This run uses the IHP SG13G2 PDK with a modified .lib file. The gates' delay, capacitance and power values were changed, so the results differ from those of the original IHP SG13G2. The other PDK files (.lef, .gds, wire RC) are unchanged.

$ cat config.mk
export PLATFORM = ihp-sg13g2
export DESIGN_NAME = branch_predictor_btb
export DESIGN_NICKNAME = d
export VERILOG_FILES = /design/src/rtl/branch_predictor_btb.sv
export SDC_FILE = /design/constraint.sdc
export NUM_CORES = 1
export LEC_CHECK = 0
export ABC_AREA = 1
export BUFFER_PORTS_ARGS = -buffer_cell sg13g2_buf_1
export CAP_MARGIN = 15
export CORE_ASPECT_RATIO = 1.2
export CORE_UTILIZATION = 36
export CTS_CLUSTER_SIZE = 7
export DETAILED_ROUTE_END_ITERATION = 6
export LIB_FILES = /design/modified/sg13g2_stdcell_typ_1p20V_25C.lib
export PLACE_DENSITY_LB_ADDON = 0.05
export SETUP_SLACK_MARGIN = 0.4
export SYNTH_ARGS = -nofsm -noshare
export SYNTH_HDL_FRONTEND = slang
export SYNTH_SLANG_ARGS = --single-unit
$ cat constraint.sdc
create_clock -name clk -period 4.1 [get_ports clk]
set_input_delay 0.205 -clock clk [delete_from_list [all_inputs] [get_ports clk]]
set_output_delay 0.205 -clock clk [all_outputs]
set_load 0.01 [all_outputs]
$ cat src/rtl/branch_predictor_btb.sv
// IF-stage branch target buffer with 2-bit saturating counters. It keeps an IF->ID shadow of each
// prediction, checks it against the resolved outcome in ID, trains the table and counts events.
module branch_predictor_btb #(
    parameter int XLEN    = 32,
    parameter int ENTRIES = 16,
    parameter int TAG_W   = 8,
    parameter int PERF_W  = 16
) (
    input  logic              clk,
    input  logic              reset,
    input  logic [XLEN-1:0]   fetch_pc,
    input  logic              fetch_valid,
    input  logic              if_id_write,
    input  logic              if_id_flush,
    input  logic              id_stall,
    input  logic              id_is_ctrl,
    input  logic              id_taken,
    input  logic [XLEN-1:0]   id_target,
    output logic              pred_taken,
    output logic [XLEN-1:0]   pred_next_pc,
    output logic              mispredict,
    output logic [XLEN-1:0]   redirect_pc,
    output logic [PERF_W-1:0] cnt_ctrl,
    output logic [PERF_W-1:0] cnt_mispred
);

    localparam int IDX_W = $clog2(ENTRIES);
    localparam logic [XLEN-1:0]   pc_step  = XLEN'(4);
    localparam logic [PERF_W-1:0] perf_one = PERF_W'(1);
    localparam logic [PERF_W-1:0] perf_max = '1;

    logic              valid_q  [ENTRIES];
    logic [TAG_W-1:0]  tag_q    [ENTRIES];
    logic [XLEN-1:0]   target_q [ENTRIES];
    logic [1:0]        ctr_q    [ENTRIES];

    logic              id_valid;
    logic [XLEN-1:0]   id_pc;
    logic              id_pred_taken;
    logic [XLEN-1:0]   id_pred_target;

    logic [IDX_W-1:0]  fetch_idx;
    logic [TAG_W-1:0]  fetch_tag;
    logic              fetch_hit;
    logic [IDX_W-1:0]  upd_idx;
    logic [TAG_W-1:0]  upd_tag;
    logic              upd_hit;
    logic              res_en;
    logic              wrong;

    assign fetch_idx = fetch_pc[IDX_W+1:2];
    assign fetch_tag = fetch_pc[IDX_W+2+TAG_W-1:IDX_W+2];
    assign upd_idx   = id_pc[IDX_W+1:2];
    assign upd_tag   = id_pc[IDX_W+2+TAG_W-1:IDX_W+2];

    // Lookup reads the pre-edge table; a same-index update lands at the edge.
    always_comb begin
        fetch_hit    = valid_q[fetch_idx] && (tag_q[fetch_idx] == fetch_tag);
        pred_taken   = fetch_valid && fetch_hit && ctr_q[fetch_idx][1];
        pred_next_pc = pred_taken ? target_q[fetch_idx] : fetch_pc + pc_step;
    end

    always_comb begin
        upd_hit = valid_q[upd_idx] && (tag_q[upd_idx] == upd_tag);
        res_en  = id_valid && !id_stall;
        if (id_is_ctrl) begin
            wrong = (id_taken != id_pred_taken) ||
                    (id_taken && (id_target != id_pred_target));
        end else begin
            // A non-branch that hit a taken entry is an alias and must be undone.
            wrong = id_pred_taken;
        end
        mispredict  = res_en && wrong;
        redirect_pc = '0;
        if (mispredict) begin
            redirect_pc = (id_is_ctrl && id_taken) ? id_target : id_pc + pc_step;
        end
    end

    always_ff @(posedge clk or negedge reset) begin
        if (!reset) begin
            id_valid       <= 1'b0;
            id_pc          <= '0;
            id_pred_taken  <= 1'b0;
            id_pred_target <= '0;
        end else if (mispredict || if_id_flush) begin
            id_valid <= 1'b0;
        end else if (if_id_write) begin
            id_valid       <= fetch_valid;
            id_pc          <= fetch_pc;
            id_pred_taken  <= pred_taken;
            id_pred_target <= pred_next_pc;
        end
    end

    always_ff @(posedge clk or negedge reset) begin
        if (!reset) begin
            for (int i = 0; i < ENTRIES; i++) begin
                valid_q[i] <= 1'b0;
                ctr_q[i]   <= 2'b01;
            end
        end else if (res_en) begin
            if (id_is_ctrl) begin
                if (upd_hit) begin
                    if (id_taken) begin
                        if (ctr_q[upd_idx] != 2'b11) ctr_q[upd_idx] <= ctr_q[upd_idx] + 2'd1;
                    end else begin
                        if (ctr_q[upd_idx] != 2'b00) ctr_q[upd_idx] <= ctr_q[upd_idx] - 2'd1;
                    end
                end else if (id_taken) begin
                    valid_q[upd_idx] <= 1'b1;
                    ctr_q[upd_idx]   <= 2'b10;
                end
            end else if (id_pred_taken) begin
                valid_q[upd_idx] <= 1'b0;
            end
        end
    end

    // Tags and targets need no reset: they are qualified by valid_q.
    always_ff @(posedge clk) begin
        if (res_en && id_is_ctrl && id_taken) begin
            tag_q[upd_idx]    <= upd_tag;
            target_q[upd_idx] <= id_target;
        end
    end

    always_ff @(posedge clk or negedge reset) begin
        if (!reset) begin
            cnt_ctrl    <= '0;
            cnt_mispred <= '0;
        end else if (res_en) begin
            if (id_is_ctrl && (cnt_ctrl != perf_max)) cnt_ctrl <= cnt_ctrl + perf_one;
            if (mispredict && (cnt_mispred != perf_max)) cnt_mispred <= cnt_mispred + perf_one;
        end
    end

endmodule

$ cat ihp-sg13g2_excerpts/config.mk
# Some lines of ihp-sg13g2/config.mk
# A value set with ?= is a default, which the design's own settings replace.
export DONT_USE_CELLS += \
sg13g2_lgcp_1 \
sg13g2_sighold \
sg13g2_slgcp_1 \
sg13g2_dfrbp_2
export IO_PLACER_V ?= Metal2
export IO_PLACER_H ?= Metal3
export CORE_MARGIN ?= 17.5
export PLACE_DENSITY ?= 0.65
export MIN_ROUTING_LAYER    ?= Metal2
export MAX_ROUTING_LAYER    ?= Metal5
$ cat ihp-sg13g2_excerpts/tech.lef
# Some lines of ihp-sg13g2/lef/sg13g2_tech.lef
LAYER Metal2
  TYPE ROUTING ;
  DIRECTION VERTICAL ;
  PITCH 0.48 ;
  WIDTH 0.20 ;
END Metal2
LAYER Metal3
  TYPE ROUTING ;
  DIRECTION HORIZONTAL ;
  PITCH 0.42 ;
  WIDTH 0.20 ;
END Metal3
LAYER Metal4
  TYPE ROUTING ;
  DIRECTION VERTICAL ;
  PITCH 0.48 ;
  WIDTH 0.20 ;
END Metal4
LAYER Metal5
  TYPE ROUTING ;
  DIRECTION HORIZONTAL ;
  PITCH 0.42 ;
  WIDTH 0.20 ;
END Metal5
# Some lines of ihp-sg13g2/lef/sg13g2_stdcell.lef
SITE CoreSite
  CLASS CORE ;
  SIZE 0.48 BY 3.78 ;
END CoreSite
$ cat ihp-sg13g2_excerpts/setRC.tcl
# Some lines of ihp-sg13g2/setRC.tcl
# kohm/um and pF/um, for estimates until the routed wires are extracted.
set_layer_rc -layer Metal2 -resistance 2.53519E-03 -capacitance 1.69121E-04
set_layer_rc -layer Metal3 -resistance 1.54329E-03 -capacitance 1.82832E-04
set_layer_rc -layer Metal4 -resistance 6.31424E-04 -capacitance 1.66454E-04
set_layer_rc -layer Metal5 -resistance 6.84051E-04 -capacitance 8.57431E-05
set_wire_rc -signal -resistance 2.07259E-03 -capacitance 1.73072E-04
set_wire_rc -clock -resistance 2.48603E-03 -capacitance 1.44812E-04
$ cat ihp-sg13g2_excerpts/modified/cells.lib
/* Modified .lib (not the original IHP SG13G2 values) */
/* Excerpt of the modified library that the flow read. Cells: for some kinds of gate, the type with
   the most instances after synthesis of the first run. Some cells of the worst setup path after
   synthesis of the first run are included. Delay tables are given for some arcs of that path, cut
   to the rows and columns near its slews and loads. Further tables are examples, with their first
   few index points only. Everything else is left out. */
/* /design/modified/sg13g2_stdcell_typ_1p20V_25C.lib (modified) */
library (sg13g2_stdcell_typ_1p20V_25C) {
  delay_model : table_lookup;
  capacitive_load_unit (1,pf);
  leakage_power_unit : "1pW";
  time_unit : "1ns";
  voltage_unit : "1V";
  nom_voltage : 1.2;
  power_lut_template (POWER_7x7ds1) {
    variable_1 : input_transition_time;
    variable_2 : total_output_net_capacitance;
  }
  lu_table_template (TIMING_DELAY_7x7ds1) {
    variable_1 : input_net_transition;
    variable_2 : total_output_net_capacitance;
  }
  power_lut_template (passive_POWER_7x1ds1) {
    variable_1 : input_transition_time;
  }
  cell (sg13g2_a21oi_1) {
    area : 9.072;
    cell_leakage_power : 147.675;
    pin (Y) {
      direction : "output";
      function : "!((A1*A2)+B1)";
      max_capacitance : 0.3;
      timing () {
        related_pin : "A1";
        timing_sense : negative_unate;
        timing_type : combinational;
        cell_rise (TIMING_DELAY_7x7ds1) {
          index_1 ("0.0186, 0.0966, 0.174");
          index_2 ("0.001, 0.0234, 0.039");
          values ( \
            "0.082562, 0.314517, 0.472975", \
            "0.12786, 0.371645, 0.530849", \
            "0.152656, 0.419676, 0.580906" \
          );
        }
      }
      internal_power () {
        related_pin : "B1";
        rise_power (POWER_7x7ds1) {
          index_1 ("0.0186, 0.0966");
          index_2 ("0.001, 0.0234");
          values ( \
            "0.00242526, 0.00290915", \
            "0.00236097, 0.00264001" \
          );
        }
      }
    }
    pin (A1) {
      direction : "input";
      capacitance : 0.00201933;
    }
    pin (A2) {
      direction : "input";
      capacitance : 0.00204316;
    }
    pin (B1) {
      direction : "input";
      capacitance : 0.00192845;
    }
  }
  cell (sg13g2_and3_1) {
    area : 12.7008;
    cell_leakage_power : 127.596;
    pin (X) {
      direction : "output";
      function : "(A*B*C)";
      max_capacitance : 0.3;
      timing () {
        related_pin : "A";
        timing_sense : positive_unate;
        timing_type : combinational;
        cell_rise (TIMING_DELAY_7x7ds1) {
          index_1 ("0.0186, 0.0966");
          index_2 ("0.001, 0.0234, 0.039");
          values ( \
            "0.136649, 0.251572, 0.318396", \
            "0.184984, 0.300683, 0.367945" \
          );
        }
      }
    }
    pin (A) {
      direction : "input";
      capacitance : 0.00207929;
    }
    pin (B) {
      direction : "input";
      capacitance : 0.00206182;
    }
    pin (C) {
      direction : "input";
      capacitance : 0.00206843;
    }
  }
  cell (sg13g2_buf_1) {
    area : 7.2576;
    cell_leakage_power : 141.206;
    pin (X) {
      direction : "output";
      function : "A";
      max_capacitance : 0.3;
    }
    pin (A) {
      direction : "input";
      capacitance : 0.00156174;
    }
  }
  cell (sg13g2_buf_2) {
    area : 9.072;
    pin (X) {
      direction : "output";
      function : "A";
      max_capacitance : 0.6;
      timing () {
        related_pin : "A";
        timing_sense : positive_unate;
        timing_type : combinational;
        cell_rise (TIMING_DELAY_7x7ds1) {
          index_1 ("0.0186, 0.0966, 0.174");
          index_2 ("0.001, 0.0468");
          values ( \
            "0.0728888, 0.164063", \
            "0.121561, 0.21414", \
            "0.153053, 0.247558" \
          );
        }
      }
    }
    pin (A) {
      direction : "input";
      capacitance : 0.00180729;
    }
  }
  cell (sg13g2_dfrbpq_1) {
    area : 48.9888;
    cell_leakage_power : 362.466;
    pin (Q) {
      direction : "output";
      function : "IQ";
      max_capacitance : 0.3;
      timing () {
        related_pin : "CLK";
        timing_sense : non_unate;
        timing_type : rising_edge;
        cell_rise (TIMING_DELAY_7x7ds1) {
          index_1 ("0.0186, 0.0966");
          index_2 ("0.001, 0.0234, 0.039");
          values ( \
            "0.171943, 0.243712, 0.291359", \
            "0.213271, 0.285672, 0.333447" \
          );
        }
      }
    }
    pin (CLK) {
      direction : "input";
      capacitance : 0.0025758;
      internal_power () {
        rise_power (passive_POWER_7x1ds1) {
          index_1 ("0.0186, 0.0966, 0.174");
          values ( \
            "0.0182272, 0.0175898, 0.0176334" \
          );
        }
      }
    }
    pin (D) {
      direction : "input";
      capacitance : 0.00132025;
    }
    pin (RESET_B) {
      direction : "input";
      capacitance : 0.00473059;
    }
    ff (IQ,IQN) {
      clear : "RESET_B'";
      clocked_on : "CLK";
      next_state : "D";
    }
  }
  cell (sg13g2_inv_1) {
    area : 5.4432;
    cell_leakage_power : 48.5125;
    pin (Y) {
      direction : "output";
      function : "!(A)";
      max_capacitance : 0.3;
      timing () {
        related_pin : "A";
        timing_sense : negative_unate;
        timing_type : combinational;
        cell_fall (TIMING_DELAY_7x7ds1) {
          index_1 ("0.0186, 0.0966, 0.174");
          index_2 ("0.001, 0.0234");
          values ( \
            "0.0284338, 0.103172", \
            "0.0567484, 0.168525", \
            "0.0720817, 0.21721" \
          );
        }
      }
    }
    pin (A) {
      direction : "input";
      capacitance : 0.00200722;
    }
  }
  cell (sg13g2_mux2_1) {
    area : 18.144;
    cell_leakage_power : 270.973;
    pin (X) {
      direction : "output";
      function : "(!S*A0)+(S*A1)";
      max_capacitance : 0.3;
      timing () {
        related_pin : "A0";
        timing_sense : positive_unate;
        timing_type : combinational;
        cell_rise (TIMING_DELAY_7x7ds1) {
          index_1 ("0.0186, 0.0966, 0.174");
          index_2 ("0.001, 0.0234, 0.039");
          values ( \
            "0.0863164, 0.163473, 0.211971", \
            "0.125117, 0.202637, 0.251241", \
            "0.151521, 0.230016, 0.278776" \
          );
        }
      }
    }
    pin (A0) {
      direction : "input";
      capacitance : 0.00269713;
    }
    pin (A1) {
      direction : "input";
      capacitance : 0.00279807;
    }
    pin (S) {
      direction : "input";
      capacitance : 0.0048988;
    }
  }
  cell (sg13g2_nand2_1) {
    area : 7.2576;
    cell_leakage_power : 64.184;
    pin (Y) {
      direction : "output";
      function : "!(A*B)";
      max_capacitance : 0.3;
      timing () {
        related_pin : "B";
        timing_sense : negative_unate;
        timing_type : combinational;
        cell_fall (TIMING_DELAY_7x7ds1) {
          index_1 ("0.0186, 0.0966");
          index_2 ("0.001, 0.0234");
          values ( \
            "0.0648627, 0.237124", \
            "0.110435, 0.305361" \
          );
        }
      }
    }
    pin (A) {
      direction : "input";
      capacitance : 0.00236646;
    }
    pin (B) {
      direction : "input";
      capacitance : 0.00244206;
    }
  }
  cell (sg13g2_nor2_1) {
    area : 7.2576;
    cell_leakage_power : 100.337;
    pin (Y) {
      direction : "output";
      function : "!(A+B)";
      max_capacitance : 0.3;
      timing () {
        related_pin : "A";
        timing_sense : negative_unate;
        timing_type : combinational;
        cell_rise (TIMING_DELAY_7x7ds1) {
          index_1 ("0.0186, 0.0966, 0.174");
          index_2 ("0.001, 0.0234");
          values ( \
            "0.0553712, 0.22825", \
            "0.086606, 0.269333", \
            "0.103578, 0.305179" \
          );
        }
      }
      internal_power () {
        related_pin : "B";
        rise_power (POWER_7x7ds1) {
          index_1 ("0.0186, 0.0966");
          index_2 ("0.001, 0.0234, 0.039");
          values ( \
            "0.00244761, 0.00290542, 0.00290816", \
            "0.00235621, 0.00262787, 0.00266679" \
          );
        }
      }
    }
    pin (A) {
      direction : "input";
      capacitance : 0.00209807;
    }
    pin (B) {
      direction : "input";
      capacitance : 0.00201415;
    }
  }
  cell (sg13g2_o21ai_1) {
    area : 9.072;
    cell_leakage_power : 151.968;
    pin (Y) {
      direction : "output";
      function : "!((A1+A2)*B1)";
      max_capacitance : 0.3;
      timing () {
        related_pin : "A1";
        timing_sense : negative_unate;
        timing_type : combinational;
        cell_rise (TIMING_DELAY_7x7ds1) {
          index_1 ("0.0186, 0.0966");
          index_2 ("0.001, 0.0234, 0.039");
          values ( \
            "0.0949149, 0.31755, 0.469997", \
            "0.135395, 0.363565, 0.516414" \
          );
        }
      }
    }
    pin (A1) {
      direction : "input";
      capacitance : 0.00269724;
    }
    pin (A2) {
      direction : "input";
      capacitance : 0.00267248;
    }
    pin (B1) {
      direction : "input";
      capacitance : 0.0025677;
    }
  }
  cell (sg13g2_or4_1) {
    area : 14.5152;
    cell_leakage_power : 110.457;
    pin (X) {
      direction : "output";
      function : "(A+B+C+D)";
      max_capacitance : 0.3;
      timing () {
        related_pin : "A";
        timing_sense : positive_unate;
        timing_type : combinational;
        cell_rise (TIMING_DELAY_7x7ds1) {
          index_1 ("0.0186, 0.0966, 0.174");
          index_2 ("0.001, 0.0234");
          values ( \
            "0.0695765, 0.141307", \
            "0.113949, 0.185522", \
            "0.144611, 0.217456" \
          );
        }
      }
    }
    pin (A) {
      direction : "input";
      capacitance : 0.00232906;
    }
    pin (B) {
      direction : "input";
      capacitance : 0.00224744;
    }
    pin (C) {
      direction : "input";
      capacitance : 0.00221795;
    }
    pin (D) {
      direction : "input";
      capacitance : 0.00214406;
    }
  }
  cell (sg13g2_tiehi) {
    area : 7.2576;
    cell_leakage_power : 78.3892;
    pin (L_HI) {
      direction : "output";
      function : "1";
    }
  }
  cell (sg13g2_xnor2_1) {
    area : 14.5152;
    cell_leakage_power : 188.924;
    pin (Y) {
      direction : "output";
      function : "!(A^B)";
      max_capacitance : 0.3;
      timing () {
        related_pin : "B";
        timing_sense : non_unate;
        timing_type : combinational;
        cell_rise (TIMING_DELAY_7x7ds1) {
          index_1 ("0.0966, 0.174");
          index_2 ("0.001, 0.0234, 0.039");
          values ( \
            "0.0731759, 0.209736, 0.29734", \
            "0.0903915, 0.242982, 0.331526" \
          );
        }
      }
    }
    pin (A) {
      direction : "input";
      capacitance : 0.00466609;
    }
    pin (B) {
      direction : "input";
      capacitance : 0.0042233;
    }
  }
}
Results with the modified .lib:
# The excerpt's cells in the synthesized netlist of the first run
synth_cell_usage:
  columns: ["cell_type", "count", "area_um2"]
  rows:
  - ["a21oi_1", 959, 8700.0]
  - ["nor2_1", 928, 6735.1]
  - ["dfrbpq_1", 786, 38505.2]
  - ["buf_1", 402, 2917.6]
  - ["inv_1", 215, 1170.3]
  - ["nand2_1", 143, 1037.8]
  - ["o21ai_1", 73, 662.3]
  - ["xnor2_1", 66, 958.0]
  - ["mux2_1", 21, 381.0]
  - ["and3_1", 11, 139.7]
  - ["buf_2", 5, 45.4]
  - ["or4_1", 2, 29.0]
  - ["tiehi", 1, 7.3]
  - ["other types (22)", 649, 7231.9]
  - ["all cells", 4261, 68520.5]

# Worst setup path after synthesis of the first run, arc by arc
# No wires, ideal clock.
synth_launch:
  path_type: "reg-to-output"
  launch_clock_arrival_ns: 0.0000
synth_path_arcs:
  columns: ["cell_type", "arc", "edges", "input_transition_ns", "fanout", "output_load_pF", "cell_delay_ns"]
  rows:
  - ["dfrbpq_1", "CLK to Q", "rise to rise", 0.0000, 1, 0.0018, 0.1648]
  - ["buf_2", "A to X", "rise to rise", 0.0224, 4, 0.0090, 0.0912]
  - ["inv_1", "A to Y", "rise to fall", 0.0397, 3, 0.0067, 0.0577]
  - ["nor2_1", "A to Y", "fall to rise", 0.0440, 1, 0.0018, 0.0721]
  - ["buf_2", "A to X", "rise to rise", 0.0571, 5, 0.0118, 0.1185]
  - ["nand2_1", "B to Y", "rise to fall", 0.0486, 1, 0.0024, 0.0940]
  - ["buf_4", "A to X", "fall to fall", 0.0578, 6, 0.0140, 0.1174]
  - ["nor3_2", "C to Y", "fall to rise", 0.0353, 3, 0.0088, 0.1146]
  - ["nand2_2", "A to Y", "rise to fall", 0.1304, 3, 0.0077, 0.1350]
  - ["nor3_2", "C to Y", "fall to rise", 0.1000, 2, 0.0067, 0.1279]
  - ["nand2_2", "A to Y", "rise to fall", 0.1192, 4, 0.0119, 0.1529]
  - ["nor3_2", "C to Y", "fall to rise", 0.1177, 2, 0.0067, 0.1328]
  - ["[... 2 more ...]", null, null, null, null, null, null]
  - ["nand2_2", "A to Y", "rise to fall", 0.0813, 3, 0.0100, 0.1252]
  - ["nor2b_2", "A to Y", "fall to rise", 0.0971, 2, 0.0089, 0.1022]
  - ["nand2_2", "A to Y", "rise to fall", 0.0897, 3, 0.0081, 0.1210]
  - ["inv_1", "A to Y", "fall to rise", 0.0905, 1, 0.0024, 0.0624]
  - ["nand4_1", "A to Y", "rise to fall", 0.0474, 2, 0.0053, 0.1876]
  - ["nor3_2", "C to Y", "fall to rise", 0.1835, 2, 0.0089, 0.1650]
  - ["nand2_2", "A to Y", "rise to fall", 0.1514, 3, 0.0101, 0.1561]
  - ["nor2_1", "B to Y", "fall to rise", 0.1180, 2, 0.0066, 0.1316]
  - ["nand2_1", "A to Y", "rise to fall", 0.1176, 1, 0.0042, 0.1358]
  - ["xnor2_1", "B to Y", "fall to rise", 0.0997, 1, 0.0021, 0.0804]
  - ["nor2_1", "B to Y", "rise to fall", 0.0593, 1, 0.0020, 0.0472]
  - ["nor3_1", "C to Y", "fall to rise", 0.0494, 1, 0.0100, 0.1931]
synth_capture:
  arrival_time_ns: 3.1266
  required_ns: 3.8950
  slack_ns: 0.7684

Results with the modified .lib:
==> results.cfg, run 1 <==
[run_status]
status = complete, but fails checks
violations = fanout limit, setup timing

[synth]
ys_ff_latch = 786
synth.avg_cell_area_um2 = 16.1
synth_most_common_cell = a21oi_1
synth_area_leaders = dfrbpq_1 56%, a21oi_1 13%, nor2_1 9.8%
ys_seq_area_frac = 0.562
synthFlopType = dfrbpq_1
synthesis.instances = 4261
synth_top_area_frac = 0.562
syn_area_um2 = 68500
ys_warn_count = 1
synth_commonest_cells = 959 x a21oi_1, 928 x nor2_1, 786 x dfrbpq_1
synth_top_area_cell = dfrbpq_1
ys_types = 35

[power_and_ir_drop]
switchingPower_w = 0.00373
combPwrFrac = 0.058
total_power_w = 0.0293
p_per_area_nw_per_um2 = 334
netSwitchingFraction = 0.127
leakagePower_nw = 8900
power_frac_seq = 0.666
vdd_drop_max_v = 0.00806
p_int_w = 0.0256
power_frac_clock = 0.276

[setup_path]
crit_arrival_ns = 4.41
max_stage_delay_ns = 0.21
path_class = flop to primary output
crit_path_end_kind = primary output
start_kind = flop
required_ns = 3.89
critPathMaxFanout = 3
cp_common_cell = buf_1
cp_slowest_cell = dfrbpq_2

[floorplanning]
die_h_um = 513
dieArea_um2 = 222000
io_pins = 170
tap_cells = 0
initial_core_util = 0.362
rows = 126
core_area_um2 = 190000
dieWidth_um = 433

[place]
placed_cells = 5332
gp_congestion = 0.497
portBuffers = 169
hpwl_um = 153000
dp_slack_ns = -0.0155

[timing]
finalWorstSetupSlack_ns = -0.518
rsz0062_at_grt = true
relSlewSlack = 0.575
period_share = 1.13
final_hold_viol_count = 0
tightestPinTransition_ns = 1.07
setup_tns_ns = -2.17
drv_fanout = 1
finalSetupViolCount = 9
fmax_mhz = 217
finalCriticalPeriod_ns = 4.62
clock_skew_ns = 0.0194
maxSlewViolCount = 0

[cts]
cts_num_sinks = 786
htreeDepth = 5
clk_pin_slew_ns = 0.03
cts_made_buffers = 162
clkLatencyLatePin_ns = 0.51
cts_tree = built
cts_buffer_depth = 4
clockRootBuffer = buf_16

[final_layout]
syn_to_final_growth_pct = 28.0
num_antenna_cells = 0
drive_gt1_frac = 0.105
fin_cells = 5694
fillCellCount = 11400
nNetsFinal = 5752

[detailed_routing]
routed_wirelength_um = 198000
vias_per_cell = 6.12
wl_per_cell_um = 34.9
dr.pass1.iters = 5
drc = 0
num_vias = 34800
drt-initial-drc-count = 2011
route.antenna.remaining_nets = 0

[grt]
overflow = 0
grt_pass1_vias = 34800
track_usage = 0.113
antenna_found_initial = 3
grt_max_degree = 17
grt_pass1_wl_um = 282000

[job]
cap_viol_max_count = 0

[hold_path]
min_path_type = primary input to flop
==> logic make-up (layout without fill, tap and decap cells) <==
| logic type | after synthesis | after routing | synth area share |
|---|---|---|---|
| AO/OA/AOI/OAI | 1378 | 1378 | 0.197 |
| XOR/XNOR | 77 | 77 | 0.0163 |
| AND/OR/NAND/NOR | 1368 | 1368 | 0.157 |
| multiplexers | 21 | 21 | 0.00556 |
| flip-flops | 786 | 786 | 0.562 |
| other | 1 | 640 | 0.000106 |
| buffers and inverters | 630 | 1424 | 0.0624 |
==> path summary, 6_finish.rpt <==
path	from	slack [ns]	to	cells after the start
worst max-delay path	id_pc[2]	-0.52	redirect_pc[11]	36
worst min-delay path	fetch_pc[16]	0.10	id_pc[16]	3
worst max register to register	id_pc[2]	0	ctr_q[8]	32
worst min register to register	cnt_ctrl[8]	0.34	cnt_ctrl[8]	2
max in group asynchronous	reset	2.68	id_pc[1]	5
min in group asynchronous	reset	0.13	ctr_q[0]	1
==> per-stage QoR <==
stage	utilization	area (µm²)	hold WS (ns)
6_report	0.463	87700	0.104
5_1_grt	0.463	87700	0.00244
4_1_cts	0.455	86200	0.00480
3_5_place_dp	0.403	76300	0.334
3_3_place_gp	0.403	76300	0.328
2_1_floorplan	-	73200	0.276
==> critical path, delay by kind of cell (launching register included) <==
| kind | cells | cell delay (ns) |
|---|---|---|
| compound gates | 1 | 0.10 |
| flops | 1 | 0.21 |
| buf+inv | 28 | 2.63 |
| simple gates | 7 | 0.98 |
==> layout by cell type, fill, tap and decap left out, types with 4 or more instances in the layout <==
cell / Yosys / layout
a21oi_1: 959 / 915
a21oi_2: 0 / 44
a221oi_1: 97 / 97
a22oi_1: 248 / 248
and2_1: 9 / 9
and3_1: 11 / 11
buf_1: 402 / 824
buf_16: 0 / 182
buf_2: 5 / 139
buf_4: 3 / 19
buf_8: 4 / 25
dfrbpq_1: 786 / 780
dfrbpq_2: 0 / 6
dlygate4sd3_1: 0 / 19
inv_1: 215 / 198
inv_2: 1 / 10
inv_4: 0 / 8
mux2_1: 21 / 21
nand2_1: 143 / 115
nand2_2: 15 / 43
nand3_1: 29 / 29
nand4_1: 17 / 17
nor2_1: 928 / 856
nor2_2: 1 / 73
nor2b_1: 96 / 94
nor2b_2: 2 / 4
nor3_1: 75 / 57
nor3_2: 6 / 24
nor4_1: 21 / 8
nor4_2: 6 / 19
o21ai_1: 73 / 73
tiehi: 1 / 640
xnor2_1: 66 / 66
xor2_1: 11 / 11
==> per-layer routing <==
layer | wire, µm | vias to the layer above | GRT usage
Metal5 | 29 | - | 0
Metal4 | 9010 | 4 | 0.00798
Metal3 | 88600 | 892 | 0.184
Metal2 | 101000 | 16500 | 0.270
Metal1 | - | 17400 | -
==> power by group through the flow <==
stage	Sequential (W)	Clock, W	Combinational, W
floorplan	0.0195	0	0.00100
global placement	0.0197	0	0.00157
detailed placement	0.0197	0	0.00158
CTS	0.0195	0.00812	0.00163
global route	0.0196	0.00843	0.00192
finish	0.0195	0.00809	0.00170
==> sequential cells by signal, indices dropped and copies added (netlist names) <==
signal	count
id_pc	32
id_valid	1
cnt_ctrl	16
id_pred_target	32
valid_q	16
tag_q	128
target_q	512
cnt_mispred	16
ctr_q	32
id_pred_taken	1
==> final cells by class <==
| cell class | count | area (µm²) | share of cell area |
|---|---|---|---|
| Sequential cell | 786 | 38500 | 0.439 |
| Clock buffer | 178 | 8070 | 0.0921 |
| Inverter | 216 | 1240 | 0.0141 |
| Tie cell | 640 | 4640 | 0.0530 |
| Timing Repair Buffer | 1030 | 8600 | 0.0981 |
| Multi-Input combinational cell | 2844 | 26600 | 0.304 |
==> repair_timing <==
action	CTS	global route
resized for setup	122	257
setup buffers	123	42
gates cloned	0	0
setup endpoints to repair	111	158
endpoints found under the hold margin	18	0
hold buffers	19	0
pin swaps	43	78
(Power assumes the default switching activity.)
==> run 2: changes to the inputs <==
==> constraint.sdc (replaced) <==
create_clock -name clk -period 4.1 [get_ports clk]
set_input_delay 0.205 -clock clk [delete_from_list [all_inputs] [get_ports clk]]
set_output_delay 0.205 -clock clk [all_outputs]
set_load 0.05 [all_outputs]
Results with the modified .lib:
==> results.cfg, run 2 (synthesized netlist as in run 1, its figures left out) <==
[final_layout]
top_regs = target_q (512), tag_q (128)
final_cell_mix = 920 x a21oi_1, 871 x buf_1, 869 x nor2_1
nNetsFinal = 5828
fin_cells = 5770
post-route-util = 0.467
drive_gt1_frac = 0.103
syn_to_final_growth_pct = 29.2
final_common_cell = a21oi_1
fin_area_um2 = 88600
largest_reg_flops = 512
num_antenna_cells = 0
top_register = target_q

[setup_path]
crit_arrival_ns = 4.13
reg2reg_depth = 23
critPathBufInv = 35
start_kind = primary input
required_ns = 3.89
crit_path_end_kind = primary output
critPathTopFamily = buffers and inverters
critPathMaxFanout = 2
r2r_end = ctr_q[8]
cp_slowest_cell = nand2_2
r2r-start = id_pc[2]
cp_common_cell = buf_1
startpoint = fetch_pc[4]
max_stage_delay_ns = 0.18
path_class = primary input to primary output
r2r_setup_slack_ns = 0.38
endpoint = pred_next_pc[7]
crit_cells = 40

[grt]
grt_pass1_wl_um = 285000
grt_use_metal2 = 0.281
busiest_layer = Metal2
grt_max_degree = 17
track_usage = 0.115
grt_pass1_vias = 34700
metal4_usage = 0.00949
overflow = 0
antenna_found_initial = 0
grtUsagemetal3 = 0.179

[floorplanning]
io_pins = 170
rows = 126
dieWidth_um = 433
initial_core_util = 0.362
tap_cells = 0
core_area_um2 = 190000
dieArea_um2 = 222000
die_h_um = 513

[cts]
clockRootBuffer = buf_16
htreeDepth = 5
cts_tree = built
cts_buffer_depth = 4
cts_num_sinks = 786
cts_made_buffers = 162
clk_pin_slew_ns = 0.03
clkLatencyLatePin_ns = 0.51

[detailed_routing]
num_vias = 35600
drt-initial-drc-count = 2068
dr.pass1.iters = 5
wl_per_cell_um = 35.0
vias_per_cell = 6.16
drc = 0
routed_wirelength_um = 202000
route.antenna.remaining_nets = 0

[run_status]
violations = fanout limit, setup timing
status = complete, but fails checks

[timing]
finalSetupViolCount = 9
clock_skew_ns = 0.0185
rsz0062_at_grt = true
fmax_mhz = 231
tightestPinTransition_ns = 0.911
finalWorstSetupSlack_ns = -0.234
drv_fanout = 1
maxSlewViolCount = 0
final_hold_viol_count = 0
finalCriticalPeriod_ns = 4.33
period_share = 1.06
relSlewSlack = 0.637

[power_and_ir_drop]
netSwitchingFraction = 0.129
power_frac_seq = 0.665
vdd_drop_max_v = 0.00644
total_power_w = 0.0294
p_int_w = 0.0256
p_per_area_nw_per_um2 = 332
combPwrFrac = 0.061
leakagePower_nw = 8880
switchingPower_w = 0.00379
power_frac_clock = 0.274

[place]
dp_slack_ns = -0.0713
hpwl_um = 155000
portBuffers = 169
dpl_cell_area_um2 = 76600
gp_congestion = 0.492
placed_cells = 5361

[hold_path]
min_path_type = primary input to flop

[job]
cap_viol_max_count = 0
-- run 2: cell count changes in the layout (fill, tap and decap cells not counted), sizes merged --
cell / previous run / this run
buf: 1189 / 1263
dlygate4sd3: 19 / 21
-- run 2: layout make-up --
class                   count  area (µm²)
repair buffers           1106        9580
tie cells                 640        4640
inverters                 216        1240
flip-flops and latches    786       38500
fillers                 11200      101000
clock buffers             178        8070
multi-input cells        2844       26500
-- run 2: worst min path at each step --
stage	startpoint	to	slack [ns]	cells past startpoint
2_1_floorplan	if_id_flush	id_valid	0.28	1
5_1_grt	fetch_pc[16]	id_pc[16]	0.03	3
4_1_cts	fetch_pc[25]	id_pc[25]	0.01	3
3_5_place_dp	cnt_ctrl[3]	cnt_ctrl[3]	0.34	2
3_3_place_gp	cnt_ctrl[3]	cnt_ctrl[3]	0.33	2
6_report	fetch_pc[25]	id_pc[25]	0.10	3
-- run 2: worst register-to-register path, delay by kind of cell, from the launching register on --
kind / cells / stage delay (ns)
flops: 1 / 0.20
buf+inv: 10 / 1.41
xor+xnor: 1 / 0.09
simple gates: 7 / 1.08
compound gates: 5 / 0.75
-- run 2: per-stage QoR --
step	hold slack, ns	setup TNS (ns)
2_1_floorplan	0.276	0
3_3_place_gp	0.330	-2.73
3_5_place_dp	0.337	-0.236
4_1_cts	0.0147	-0.0930
5_1_grt	0.0324	-6.96
6_report	0.104	-1.12
-- run 2: layer usage --
layer	wire length, µm	part of all wire
Metal2	103000	0.51
Metal3	87000	0.43
Metal4	11600	0.058
Metal5	79	0.00039
-- run 2: what timing repair did --
action | in CTS | in global routing
resized for setup | 195 | 241
hold buffers | 21 | 0
setup buffers | 177 | 33
endpoints found under the setup margin | 102 | 177
endpoints found under the hold margin | 22 | 0
pin swaps | 36 | 82
-- run 2: power groups by stage --
stage | logic (W) | registers [W] | clock network (W)
final | 0.00179 | 0.0195 | 0.00805
after global routing | 0.00201 | 0.0196 | 0.00842
after CTS | 0.00173 | 0.0195 | 0.00810
after detailed placement | 0.00167 | 0.0197 | 0
after global placement | 0.00165 | 0.0197 | 0
after floorplan | 0.00103 | 0.0195 | 0
==> run 3: changes to the inputs <==
--- a/config.mk
+++ b/config.mk
@@ -5,7 +5,6 @@
 export SDC_FILE = /design/constraint.sdc
 export NUM_CORES = 1
 export LEC_CHECK = 0
-export ABC_AREA = 1
 export BUFFER_PORTS_ARGS = -buffer_cell sg13g2_buf_1
 export CAP_MARGIN = 15
 export CORE_ASPECT_RATIO = 1.2
Results with the modified .lib:
==> results.cfg, run 3 <==
[synth]
synth_most_common_cell = mux2_1
synth_top_area_frac = 0.536
synth_commonest_cells = 801 x mux2_1, 786 x dfrbpq_1, 272 x buf_1
synth_top_area_cell = dfrbpq_1
syn_area_um2 = 71900
ys_ff_latch = 786
ys_warn_count = 1
ys_types = 38
synth_area_leaders = dfrbpq_1 54%, mux2_1 20%, mux4_1 13%
synth.avg_cell_area_um2 = 25.6
synthesis.instances = 2812
synthFlopType = dfrbpq_1
ys_seq_area_frac = 0.536

[floorplanning]
die_h_um = 524
io_pins = 170
initial_core_util = 0.362
dieArea_um2 = 232000
dieWidth_um = 443
core_area_um2 = 199000
tap_cells = 0
rows = 129

[timing]
relSlewSlack = 0.684
clock_skew_ns = 0.00786
fmax_mhz = 280
finalWorstSetupSlack_ns = 0.525
drv_fanout = 1
period_share = 0.872
worst_hold_slack_ns = 0.0805
finalCriticalPeriod_ns = 3.57
finalSetupViolCount = 0
rsz0062_at_grt = true
final_hold_viol_count = 0
tightestPinTransition_ns = 0.793
maxSlewViolCount = 0
setup_tns_ns = 0

[place]
dp_slack_ns = 0.175
portBuffers = 169
hpwl_um = 137000
gp_congestion = 0.512

[detailed_routing]
routed_wirelength_um = 179000
route.antenna.remaining_nets = 0
num_vias = 24600
drt-initial-drc-count = 1014
drc = 0
wl_per_cell_um = 46.0
vias_per_cell = 6.34
dr.pass1.iters = 5

[power_and_ir_drop]
p_per_area_nw_per_um2 = 324
power_frac_seq = 0.656
netSwitchingFraction = 0.119
leakagePower_nw = 9930
vdd_drop_max_v = 0.0127
combPwrFrac = 0.057
switchingPower_w = 0.00334
p_int_w = 0.0246
power_frac_clock = 0.287

[grt]
track_usage = 0.0991
grt_pass1_wl_um = 250000
antenna_found_initial = 3
overflow = 0
grt_pass1_vias = 27400
grt_max_degree = 17

[cts]
cts_num_sinks = 786
cts_made_buffers = 162
clk_pin_slew_ns = 0.03
cts_buffer_depth = 4
clockRootBuffer = buf_16
htreeDepth = 5
cts_tree = built
clkLatencyLatePin_ns = 0.51

[final_layout]
multi_input_area_um2 = 29900
seqCellArea_um2 = 38500
final_cell_mix = 801 x mux2_1, 782 x dfrbpq_1, 640 x tiehi
top_register = target_q
drive_gt1_frac = 0.0832
fillCellCount = 11300
nNetsFinal = 3940
top_regs = target_q (512), tag_q (128)
syn_to_final_growth_pct = 20.3
largest_reg_flops = 512
num_antenna_cells = 0
final_common_cell = mux2_1
post-route-util = 0.435

[setup_path]
crit_path_end_kind = primary output
crit_arrival_ns = 3.37
required_ns = 3.89
r2r-start = id_pc[2]
cp_slowest_cell = nand3_1
r2r_end = ctr_q[20]
critPathBufInv = 7
reg2reg_depth = 12
cp_common_cell = buf_2
r2r_setup_slack_ns = 0.64
start_kind = primary input
critPathTopFamily = buffers and inverters
path_class = primary input to primary output
critPathMaxFanout = 7
worstPathCellList = buf_1, buf_2, buf_2, buf_4, mux4_1, mux4_1, xnor2_1, nand3_1, or2_1, buf_2, buf_2, mux2_1, buf_1
max_stage_delay_ns = 0.40

[hold_path]
holdCritStartpoint = fetch_pc[31]
min_path_type = primary input to flop
min_to = id_pc[31]
holdPathStages = 2

[run_status]
violations = fanout limit
status = complete, but fails checks

[job]
cap_viol_max_count = 0
run 3: cell count changes after synthesis, moves of 130 or more:
cell and change:
buf_1 -130, inv_1 -185, nor2_1 -857, mux2_1 +780, mux4_1 +242, a21oi_1 -905, a22oi_1 -243
run 3: logic make-up (layout without fill, tap and decap cells):
family | after synthesis | after routing | synth area share
compound gates | 87 | 87 | 0.0118
xor+xnor | 134 | 134 | 0.0271
buf+inv | 413 | 844 | 0.0497
flops | 786 | 786 | 0.536
mux | 1043 | 1043 | 0.330
other cells | 1 | 640 | 0.000101
simple gates | 348 | 348 | 0.0451
run 3: layer usage:
metal	track usage	vias to the layer above	wire, µm
Metal5	0	-	0
Metal4	0.000448	0	2470
Metal3	0.178	291	88300
Metal2	0.220	11800	87800
Metal1	-	12500	-
run 3: worst max path at each step:
stage          cells after the start  slack [ns]        start               end
6_report                          13        0.53  fetch_pc[2]  pred_next_pc[23]
5_1_grt                            9        0.37     id_pc[5]   redirect_pc[26]
2_1_floorplan                     13        1.14     id_pc[3]   redirect_pc[26]
4_1_cts                           10        0.36     id_pc[5]   redirect_pc[31]
3_5_place_dp                      12        0.17  fetch_pc[2]  pred_next_pc[14]
3_3_place_gp                      12        0.21  fetch_pc[2]  pred_next_pc[14]
run 3: repair_timing:
| item | 4_1_cts | 5_1_grt |
|---|---|---|
| pin swaps | 9 | 14 |
| setup endpoints to repair | 91 | 181 |
| setup buffers | 5 | 6 |
| resized for setup | 23 | 53 |
| hold buffers | 28 | 0 |
| hold endpoints to repair | 32 | 0 |
run 3: area by class of cell:
cell class,count,area share
sequential,786,0.445
tie,640,0.0537
inverter,31,0.00201
multi-input combinational,1612,0.345
timing repair buffer,635,0.0599
clock buffer,178,0.0934
run 3: through the flow:
step / instance area [µm²] / power [W] / cells
2_1_floorplan: 76500 / 0.0196 / 3451
3_3_place_gp: 77500 / 0.0201 / 3665
3_5_place_dp: 77500 / 0.0201 / 3665
4_1_cts: 86200 / 0.0280 / 3876
5_1_grt: 86400 / 0.0285 / 3882
6_report: 86400 / 0.0280 / 3882
run 3: power by group through the flow:
stage / logic (W) / registers (W) / clock network (W)
2_1_floorplan: 0.00118 / 0.0185 / 0
3_3_place_gp: 0.00155 / 0.0185 / 0
4_1_cts: 0.00158 / 0.0184 / 0.00809
6_report: 0.00158 / 0.0184 / 0.00803
5_1_grt: 0.00171 / 0.0184 / 0.00841
3_5_place_dp: 0.00155 / 0.0185 / 0
run 3: worst register-to-register path, delay by kind of cell, from the launching register on:
kind | cells | stage delay [ns]
compound gates | 2 | 0.64
xor+xnor | 1 | 0.16
buf+inv | 4 | 1.07
flops | 1 | 0.23
mux | 3 | 0.74
simple gates | 2 | 0.48
